$ cat src/rtl/digit_serial_adder_pkg.sv
// Shared types and helpers for the digit-serial adder.
package digit_serial_adder_pkg;

   typedef enum logic [1:0] {
      StIdle = 2'd0,
      StRun  = 2'd1,
      StDone = 2'd2
   } state_e;

   // Counter width for NDIG digits; never narrower than one bit.
   function automatic int unsigned cnt_width(input int unsigned ndig);
      if (ndig <= 1) begin
         return 1;
      end
      return int'($clog2(ndig));
   endfunction

endpackage

$ cat src/rtl/digit_add.sv
// Combinational DIGIT-bit ripple adder; also exposes the carry into the top bit.
module digit_add #(
   parameter int unsigned DIGIT = 1
) (
   input  logic [DIGIT-1:0] a_d,
   input  logic [DIGIT-1:0] b_d,
   input  logic             cin,
   output logic [DIGIT-1:0] s_d,
   output logic             cout,
   output logic             c_msb_in
);

   always_comb begin
      logic c;
      c        = cin;
      c_msb_in = cin;
      s_d      = '0;
      for (int i = 0; i < int'(DIGIT); i++) begin
         if (i == int'(DIGIT) - 1) begin
            c_msb_in = c;
         end
         s_d[i] = a_d[i] ^ b_d[i] ^ c;
         c      = (a_d[i] & b_d[i]) | (c & (a_d[i] ^ b_d[i]));
      end
      cout = c;
   end

endmodule

$ cat src/rtl/digit_serial_adder.sv
// Multi-cycle add/subtract, DIGIT bits per clock, valid/ready on both sides.
// Optional accumulate input enabled by defining DIGIT_SERIAL_ADDER_ACC_EN.
module digit_serial_adder
   import digit_serial_adder_pkg::*;
#(
   parameter int unsigned WIDTH = 8,
   parameter int unsigned DIGIT = 1
) (
   input  logic             clk,
   input  logic             rst,
   input  logic             in_valid,
   output logic             in_ready,
   input  logic [WIDTH-1:0] a,
   input  logic [WIDTH-1:0] b,
   input  logic             sub,
`ifdef DIGIT_SERIAL_ADDER_ACC_EN
   input  logic             acc,
`endif
   output logic             out_valid,
   input  logic             out_ready,
   output logic [WIDTH-1:0] sum,
   output logic             carry_out,
   output logic             overflow
);

   localparam int unsigned NDIG = WIDTH / DIGIT;
   localparam int unsigned CntW = cnt_width(NDIG);

   if (DIGIT == 0 || (WIDTH % DIGIT) != 0) begin : g_bad_digit
      $error("digit_serial_adder: WIDTH must be a non-zero multiple of DIGIT");
   end

   state_e           state_q, state_d;
   logic [WIDTH-1:0] a_q, b_q, sum_q;
   logic             carry_q;
   logic [CntW-1:0]  cnt_q;
   logic             carry_out_q, overflow_q;

   logic [DIGIT-1:0]       digit_sum;
   logic                   digit_cout, digit_c_msb;
   logic                   last_digit, accept;
   logic [WIDTH-1:0]       a_src;
   logic [WIDTH+DIGIT-1:0] sum_shift;

   digit_add #(
      .DIGIT(DIGIT)
   ) u_digit_add (
      .a_d     (a_q[DIGIT-1:0]),
      .b_d     (b_q[DIGIT-1:0]),
      .cin     (carry_q),
      .s_d     (digit_sum),
      .cout    (digit_cout),
      .c_msb_in(digit_c_msb)
   );

   assign last_digit = (cnt_q == CntW'(NDIG - 1));
   assign accept     = in_valid && in_ready;
   // New digit enters at the MSB end; after NDIG shifts the LSB digit lands at bit 0.
   assign sum_shift  = {digit_sum, sum_q};

`ifdef DIGIT_SERIAL_ADDER_ACC_EN
   assign a_src = acc ? sum_q : a;
`else
   assign a_src = a;
`endif

   always_ff @(posedge clk or posedge rst) begin
      if (rst) begin
         state_q <= StIdle;
      end else begin
         state_q <= state_d;
      end
   end

   always_comb begin
      state_d = state_q;
      case (state_q)
         StIdle:  if (accept) state_d = StRun;
         StRun:   if (last_digit) state_d = StDone;
         StDone:  if (out_ready) state_d = StIdle;
         default: state_d = StIdle;
      endcase
   end

   always_comb begin
      in_ready  = (state_q == StIdle) && !rst;
      out_valid = (state_q == StDone);
      sum       = sum_q;
      carry_out = carry_out_q;
      overflow  = overflow_q;
   end

   always_ff @(posedge clk or posedge rst) begin
      if (rst) begin
         a_q         <= '0;
         b_q         <= '0;
         sum_q       <= '0;
         carry_q     <= 1'b0;
         cnt_q       <= '0;
         carry_out_q <= 1'b0;
         overflow_q  <= 1'b0;
      end else begin
         case (state_q)
            StIdle: begin
               if (accept) begin
                  a_q     <= a_src;
                  b_q     <= b ^ {WIDTH{sub}};
                  carry_q <= sub;
                  cnt_q   <= '0;
               end
            end
            StRun: begin
               a_q     <= a_q >> DIGIT;
               b_q     <= b_q >> DIGIT;
               sum_q   <= sum_shift[WIDTH+DIGIT-1:DIGIT];
               carry_q <= digit_cout;
               cnt_q   <= cnt_q + CntW'(1);
               if (last_digit) begin
                  carry_out_q <= digit_cout;
                  overflow_q  <= digit_c_msb ^ digit_cout;
               end
            end
            default: begin
            end
         endcase
      end
   end

endmodule
$ cat config.mk
export PLATFORM = ihp-sg13g2
export DESIGN_NAME = digit_serial_adder
export DESIGN_NICKNAME = d
export VERILOG_FILES = /design/src/rtl/digit_serial_adder_pkg.sv /design/src/rtl/digit_add.sv /design/src/rtl/digit_serial_adder.sv
export SDC_FILE = /design/constraint.sdc
export NUM_CORES = 1
export LEC_CHECK = 0
export BUFFER_PORTS_ARGS = -buffer_cell sg13g2_buf_4
export CAP_MARGIN = 20
export CORE_UTILIZATION = 25
export DETAILED_ROUTE_END_ITERATION = 10
export GPL_TIMING_DRIVEN = 0
export PLACE_DENSITY = 0.52
export SLEW_MARGIN = 25
export SYNTH_ARGS = -nofsm -noshare
export SYNTH_HDL_FRONTEND = slang
export SYNTH_SLANG_ARGS = --single-unit
$ cat constraint.sdc
create_clock -name clk -period 1.2 [get_ports clk]
set_input_delay 0.12 -clock clk [delete_from_list [all_inputs] [get_ports clk]]
set_output_delay 0.12 -clock clk [all_outputs]
set_load 0.01 [all_outputs]
==> results of run 1 <==
==> worst max-delay path, cell delays in order, from the launching register on <==
cell and delay (ps):
dfrbpq_1 230, nand2b_1 90, buf_2 80, buf_2 130, buf_4 130, buf_2 130
a21oi_1 90, o21ai_1 80
==> through the flow <==
step | setup WS (ps) | hold slack [ps] | util | instances
global route | 19.7 | 85.4 | 0.320 | 194
finish | 108 | 96.0 | 0.320 | 194
global placement | -11.8 | 272 | 0.299 | 173
floorplan | 318 | 245 | - | 142
CTS | 11.3 | 85.7 | 0.320 | 194
detailed placement | -48.9 | 275 | 0.307 | 185
==> worst paths after layout <==
| check | startpoint | end | slack (ps) | cells after the start |
|---|---|---|---|---|
| worst min-delay path | a[7] | a_q[7]$_DFFE_PP0P_ | 100 | 3 |
| worst max-delay path | state_q[1]$_DFFE_PP0P_ | a_q[1]$_DFFE_PP0P_ | 110 | 7 |
| worst min register to register | a_q[5]$_DFFE_PP0P_ | a_q[5]$_DFFE_PP0P_ | 280 | 2 |
| min in group asynchronous | rst | cnt_q[1]$_DFFE_PP0P_ | 240 | 3 |
| max in group asynchronous | rst | sum[6]$_DFFE_PP0P_ | 390 | 5 |
| worst max register to register | state_q[1]$_DFFE_PP0P_ | a_q[1]$_DFFE_PP0P_ | 110 | 7 |
==> registers in the layout, indices dropped and copies added, names as in the netlist <==
| name | count |
|---|---|
| state_q | 2 |
| carry_q | 1 |
| sum | 8 |
| cnt_q | 3 |
| overflow | 1 |
| carry_out | 1 |
| b_q | 8 |
| a_q | 8 |
==> cell families after synthesis <==
kind of cell,after synthesis
flip-flops,32
XOR/XNOR,11
multiplexers,8
buffers and inverters,9
AND/OR/NAND/NOR,41
AO/OA/AOI/OAI,41
==> power by group <==
part	switching [W]	internal [W]	total (W)
Sequential	0.000193	0.00208	0.00227
Combinational	0.000565	0.000665	0.00123
Clock	0.000248	0.000274	0.000522
Total	0.00101	0.00302	0.00403
==> Yosys cell counts (3+ instances only) <==
master and number:
xnor2_1 8, and2_1 8, nor2_1 3, dfrbpq_1 32, a22oi_1 9, a21oi_1 8
buf_4 3, xor2_1 3, nand2_1 21, o21ai_1 22, mux2_1 8, buf_2 3
==> what timing repair did <==
| item | 4_1_cts | 5_1_grt |
|---|---|---|
| pin swaps | 0 | 0 |
| resized for setup | 1 | 2 |
| setup endpoints to repair | 3 | 4 |
==> cell type report <==
class                      count  area (um2)  area share
buffer                         7        78.0      0.0231
clock buffer                   9         131      0.0387
inverter                       2        10.9     0.00323
multi-input combinational    101        1040       0.309
sequential                    32        1570       0.465
timing repair buffer          43         543       0.161
==> layer usage <==
layer   vias up  track usage
Metal1      618            -
Metal2      473       0.0944
Metal3        6       0.0679
Metal4        0            0
Metal5        -            0
==> flow_summary.yaml, run 1 <==
power:
  power.density_nw_per_um2: 1190
  leakagePower_nw: 465
  totalPowerFinal_w: 0.00403
  ir_drop_mv: 9.49
flow_run:
  drv_cap: 0
floorplan:
  num_tap_cells: 0
  coreArea_um2: 10500
  dieHeight_um: 139
  die_area_um2: 19300
  rows: 27
  fp.dieW_um: 139
  ios: 33
  start_util: 0.256
placement:
  numPortBuffers: 31
  place.gp.congestion: 0.476
  post_dp_cell_area_um2: 3240
  hpwl_um: 4030
timing:
  final_max_slew_viol_count: 0
  fanout_violations: 0
  fmaxAchievable_mhz: 916
  fin_skew_ps: 4.56
  slew-limit-headroom: 0.900
  finalSetupViolCount: 0
  rsz0062_at_grt: "false"
  fin_crit_sh: 0.910
  tns_ps: 0
  min_period_ps: 1090
  tightest_slew_ps: 250
  finalHoldViolCount: 0
synth:
  synth_simple_gate_area_share: 0.126
  netlist_instances: 142
  yosys.area.top_type: "dfrbpq_1"
  synth_top_area_frac: 0.581
  seq_area_frac_synth: 0.581
  synth_nets: 163
  synth_warnings: 1
  ys_top_cells_by_area: "dfrbpq_1 58%, o21ai_1 7.4%, nand2_1 5.6%"
  synth_area_per_cell_um2: 19.0
  synth-xor-area-share: 0.0591
  synth_mux_area_frac: 0.0538
  synthesis.area_um2: 2700
  synth_compound_area_frac: 0.147
  ys_seq_elements: 32
  synth_comb_area_leader: "compound AO/OA/AOI/OAI gates"
  synth_cell_type_count: 23
  synth_ff_type: "dfrbpq_1"
drt:
  vias_per_cell: 5.65
  wl_per_cell_um: 26.7
  ant_nets: 0
  drt_first_iter_violations: 43
  wl_um: 5180
  dr_wl_metal3_um: 2480
  route.detailed.drc: 0
  maxUsedRoutingLayer: "Metal4"
  wl_metal2_um: 2690
  route.metal4.wl_um: 10
  dr_total_vias: 1097
  dr.pass1.iters: 4
final_layout:
  fill_cells: 709
  most-common-layout-cells: "43 x buf_4, 32 x dfrbpq_1, 22 x o21ai_1"
  drive_above_1_share: 0.268
  fin_nets: 217
  final_common_cell: "buf_4"
  diodes: 0
  area_delta_synth_final_pct: 24.9
  fin_area_um2: 3370
setup_path:
  cp-start-kind: "register"
  critPathMaxFanout: 8
  required_ps: 1290
  critPathCaptureType: "register"
  critPathKind: "reg -> reg"
  cp_data_arrival_time_ps: 1180
worst_hold_path:
  min_path_type: "in -> reg"
clock_network:
  numCtsBuffers: 9
  cts_tree: "built"
  cts.sinks: 32
  htree_levels: 3
  cts_root_buffer: "buf_4"
  clock_path_buffers: 2
  clk_pin_slew_ps: 40
  post-cts-setup-buffers: 0
  clkLatencyLatePin_ps: 220
  ctsHoldBuffers: 0
global_route:
  antenna_found_initial: 0
  overflow: 0
  grt_max_degree: 9
  grt_pass1_vias: 1221
  grt_pass1_wl_um: 8120
  grt.total_usage: 0.0398
run_status:
  status: "finished clean"
Power figures use the tool's default switching activity.
==> run 2: changes to the inputs <==
CORE_ASPECT_RATIO = 1.75   (was not set)
REMOVE_ABC_BUFFERS = 1   (was not set)
==> run 2 against run 1 <==
Net effect:
- hold slack lost 8.4 ps
- clock power about the same
- via count is 0.18% higher
- cell count decreased by 2.1%
- critical path depth did not move
- fmax grew 0.69%
- non-clock buffer count shrank 4
- sequential power hardly changed
- combinational power shrank 5%
- sequential share of layout area rose by 0.51 points
- critical path type unchanged
- critical endpoint is now a_q[2]$_DFFE_PP0P_
- highest routed layer unchanged
==> flow_summary.yaml, run 2 (same netlist as run 1, synthesis figures left out) <==
global_route:
  grt.total_usage: 0.0400
  grt_pass1_wl_um: 8110
  grt_pass1_vias: 1246
  overflow: 0
  antenna_found_initial: 0
  grt_max_degree: 9
run_status:
  status: "finished clean"
setup_path:
  critPathKind: "reg -> reg"
  rr_worst_depth: 7
  reg2reg_slack_ps: 120
  critPathMaxFanout: 8
  required_ps: 1290
  cp-start-kind: "register"
  cp_data_arrival_time_ps: 1180
  critPathMaxStageDelay_ps: 200
  cp-startpoint: "state_q[0]$_DFFE_PP0P_"
  cp_slowest_cell: "dfrbpq_1"
  critPathCaptureType: "register"
  r2r_start: "state_q[0]$_DFFE_PP0P_"
  cp_common_cell: "buf_2"
  cp-endpoint: "a_q[2]$_DFFE_PP0P_"
  r2r_end: "a_q[2]$_DFFE_PP0P_"
  crit_path_cell_trace: "nor2b_2 -> buf_2 -> a21oi_2 -> buf_4 -> buf_2 -> nand2_1 -> o21ai_1"
clock_network:
  cts_root_buffer: "buf_4"
  clk_pin_slew_ps: 40
  cts_tree: "built"
  cts.sinks: 32
  clkLatencyLatePin_ps: 230
  htree_levels: 3
  clock_path_buffers: 2
  numCtsBuffers: 9
floorplan:
  die_area_um2: 19600
  ios: 33
  rows: 35
  coreArea_um2: 10400
  dieHeight_um: 172
  num_tap_cells: 0
  start_util: 0.261
  fp.dieW_um: 114
placement:
  hpwl_um: 3840
  numPortBuffers: 32
  dp.cells: 182
  place.gp.congestion: 0.472
worst_hold_path:
  min_path_type: "in -> reg"
power:
  ir_drop_mv: 13.2
  totalPowerFinal_w: 0.00397
  power.density_nw_per_um2: 1190
  leakagePower_nw: 453
timing:
  fin_crit_sh: 0.903
  final_max_slew_viol_count: 0
  min_period_ps: 1080
  rsz0062_at_grt: "false"
  finalHoldViolCount: 0
  finalSetupViolCount: 0
  slew-limit-headroom: 0.899
  fin_skew_ps: 5.41
  tns_ps: 0
  tightest_slew_ps: 254
  fanout_violations: 0
  fmaxAchievable_mhz: 922
drt:
  vias_per_cell: 5.78
  dr.pass1.iters: 4
  wl_per_cell_um: 26.7
  dr_total_vias: 1099
  route.metal4.wl_um: 10
  ant_nets: 0
  wl_metal2_um: 2970
  dr_wl_metal3_um: 2100
  wl_um: 5070
  maxUsedRoutingLayer: "Metal4"
  drt_first_iter_violations: 35
  route.detailed.drc: 0
final_layout:
  area_delta_synth_final_pct: 23.6
  final_common_cell: "buf_4"
  fin_cells: 190
  drive_above_1_share: 0.268
  fin_nets: 213
  fill_cells: 703
  most-common-layout-cells: "42 x buf_4, 32 x dfrbpq_1, 22 x o21ai_1"
  diodes: 0
flow_run:
  drv_cap: 0
-- run 2: cell types whose count changed in the layout (fill, tap and decap cells not counted), sizes merged --
| cell | previous run | this run |
|---|---|---|
| buf | 59 | 55 |
-- run 2: critical path: cells and delay by family, from the launching register on --
family	cells	cell delay (ps)
buffers and inverters	3	410
AOI/OAI and AO/OA	2	180
and+or+nand+nor	2	170
DFF	1	200
-- run 2: worst min-delay path by stage --
stage / start / end / slack, ps / depth (start not counted)
after floorplan: a[7] / a_q[7]$_DFFE_PP0P_ / 240 / 2
after global placement: a_q[2]$_DFFE_PP0P_ / a_q[2]$_DFFE_PP0P_ / 270 / 2
after detailed placement: a_q[4]$_DFFE_PP0P_ / a_q[4]$_DFFE_PP0P_ / 280 / 2
after CTS: a[7] / a_q[7]$_DFFE_PP0P_ / 80 / 3
after global routing: a[7] / a_q[7]$_DFFE_PP0P_ / 70 / 3
final: a[7] / a_q[7]$_DFFE_PP0P_ / 90 / 3
-- run 2: through the flow --
stage               setup slack [ps]  instance area, um2  utilization  hold slack, ps
finish                           116                3340        0.322            87.7
global route                    6.24                3340        0.322            68.1
CTS                             36.9                3330        0.322            77.2
detailed placement              -312                3200        0.309             276
global placement                -228                3090        0.298             270
floorplan                       91.6                2620            -             245
-- run 2: routing by layer --
| layer | GRT usage | up-vias |
|---|---|---|
| Metal5 | 0 | - |
| Metal3 | 0.0589 | 2 |
| Metal1 | - | 610 |
| Metal2 | 0.106 | 487 |
| Metal4 | 0 | 0 |
-- run 2: final cells by class --
| cell class | instances | area [um2] | area share |
|---|---|---|---|
| Clock buffer | 9 | 131 | 0.0392 |
| Inverter | 2 | 10.9 | 0.00326 |
| Sequential cell | 32 | 1570 | 0.470 |
| Multi-Input combinational cell | 101 | 1040 | 0.313 |
| Timing Repair Buffer | 46 | 584 | 0.175 |
-- run 2: power breakdown --
| group | total [W] | switching (W) | internal (W) |
|---|---|---|---|
| logic | 0.00117 | 0.000550 | 0.000622 |
| clock network | 0.000523 | 0.000249 | 0.000274 |
| registers | 0.00228 | 0.000196 | 0.00208 |
| total | 0.00397 | 0.000994 | 0.00298 |
-- run 2: timing repair --
item | in CTS | in global routing
gates cloned | 0 | 0
setup endpoints to repair | 17 | 9
hold buffers | 0 | 0
setup buffers | 1 | 0
gates resized for setup | 4 | 4
==> run 3: changes to the inputs <==
GPL_TIMING_DRIVEN = 1   (was 0)
REMOVE_ABC_BUFFERS = not set   (was 1)
==> run 3 against run 2 <==
Net effect:
- combinational power is 3% lower
- sequential power hardly changed
- routed wire length is 5.8% lower
- clock skew is 1.9 ps lower
- hold slack better by 6.3 ps
- die area stayed put
- sequential share of layout area is 0.051 points higher
- critical endpoint is now in_ready
- largest cell class unchanged
==> flow_summary.yaml, run 3 (same netlist as run 1, synthesis figures left out) <==
run_status:
  status: "finished clean"
power:
  ir_drop_mv: 5.73
  p_switching_w: 0.000959
  clkPwrFrac: 0.130
  internal_power_w: 0.00295
  p_seq_frac: 0.581
  totalPowerFinal_w: 0.00391
  swShare: 0.245
  power.density_nw_per_um2: 1170
  leakagePower_nw: 451
  p_comb_frac: 0.288
floorplan:
  start_util: 0.261
  coreArea_um2: 10400
  dieHeight_um: 172
  fp.dieW_um: 114
  rows: 35
  ios: 33
  die_area_um2: 19600
  num_tap_cells: 0
global_route:
  grt_pass1_wl_um: 7560
  grt_use_metal3: 0.0567
  grt_pass1_vias: 1200
  grt_max_degree: 9
  antenna_found_initial: 0
  grt_use_metal2: 0.0991
  overflow: 0
  grt.metal4_usage: 0
  grt.total_usage: 0.0378
  grt-busiest-layer: "Metal2"
setup_path:
  r2r_start: "state_q[0]$_DFFE_PP0P_"
  cp-start-kind: "register"
  critPathCaptureType: "output port"
  critPathKind: "reg -> out"
  cp-startpoint: "state_q[1]$_DFFE_PP0P_"
  cp_data_arrival_time_ps: 880
  critPathMaxFanout: 5
  required_ps: 1080
final_layout:
  final_common_cell: "buf_4"
  fin_cells: 192
  diodes: 0
  most-common-layout-cells: "41 x buf_4, 32 x dfrbpq_1, 22 x o21ai_1"
  area_delta_synth_final_pct: 23.5
  drive_above_1_share: 0.229
  fin_nets: 215
drt:
  ant_nets: 0
  wl_per_cell_um: 24.9
  dr_total_vias: 1091
  wl_um: 4780
  drt_first_iter_violations: 36
  vias_per_cell: 5.68
  dr.pass1.iters: 3
  route.detailed.drc: 0
clock_network:
  post-cts-setup-buffers: 0
  clk_pin_slew_ps: 30
  cts_tree: "built"
  ctsHoldBuffers: 0
  numCtsBuffers: 9
  postCtsResizedCells: 0
  clock_path_buffers: 2
  htree_levels: 3
  cts_root_buffer: "buf_4"
  clkLatencyLatePin_ps: 220
  cts.sinks: 32
timing:
  rsz0062_at_grt: "false"
  tightest_slew_ps: 228
  slew-limit-headroom: 0.909
  final_max_slew_viol_count: 0
  fmaxAchievable_mhz: 997
  fanout_violations: 0
  fin_skew_ps: 3.53
  fin_crit_sh: 0.836
  min_period_ps: 1000
  finalHoldViolCount: 0
  finalSetupViolCount: 0
  hold_slack_ps: 94.0
  tns_ps: 0
placement:
  numPortBuffers: 32
  hpwl_um: 3710
  dp.cells: 183
  place.gp.congestion: 0.476
worst_hold_path:
  min_from: "a[7]"
  min_path_type: "in -> reg"
flow_run:
  drv_cap: 0
[run 3: changes by cell type in the layout (fill, tap and decap cells not counted)]
cell	change
buf_1	+9
buf_2	-6
buf_4	-1
[run 3: stage by stage]
step / utilization / cell area, um2 / setup WS (ps)
2_1_floorplan: - / 2700 / 318
3_5_place_dp: 0.309 / 3200 / 259
5_1_grt: 0.322 / 3330 / 128
4_1_cts: 0.322 / 3330 / 174
6_report: 0.322 / 3330 / 197
3_3_place_gp: 0.309 / 3200 / 281
[run 3: cell type report]
cell class | count | area [um2]
fill | 706 | 7020
sequential | 32 | 1570
multi-input combinational | 101 | 1040
timing repair buffer | 48 | 581
clock buffer | 9 | 131
inverter | 2 | 10.9
[run 3: power groups by stage]
stage                     logic (W)  clock network [W]  registers, W
after global routing        0.00126           0.000574       0.00232
after CTS                   0.00115           0.000537       0.00228
after floorplan            0.000755                  0       0.00227
after detailed placement    0.00114                  0       0.00230
final                       0.00113           0.000510       0.00227
after global placement      0.00114                  0       0.00230
[run 3: worst paths after layout]
path	cells past startpoint	slack, ps	to
max	3	200	in_ready
min	3	90	a_q[7]$_DFFE_PP0P_
max reg2reg	5	230	b_q[1]$_DFFE_PP0P_
min reg2reg	2	280	overflow$_DFFE_PP0P_
max in group asynchronous	3	700	a_q[4]$_DFFE_PP0P_
min in group asynchronous	2	200	a_q[0]$_DFFE_PP0P_
[run 3: worst max-delay path: stages, from the launching register on]
cell and delay [ps]:
dfrbpq_1 210, nor3_1 220, buf_1 140, buf_4 100
[run 3: metal layers]
layer	up-vias	routed length (um)
Metal1	616	-
Metal2	469	2830
Metal3	6	1930
Metal4	0	26
Metal5	-	0
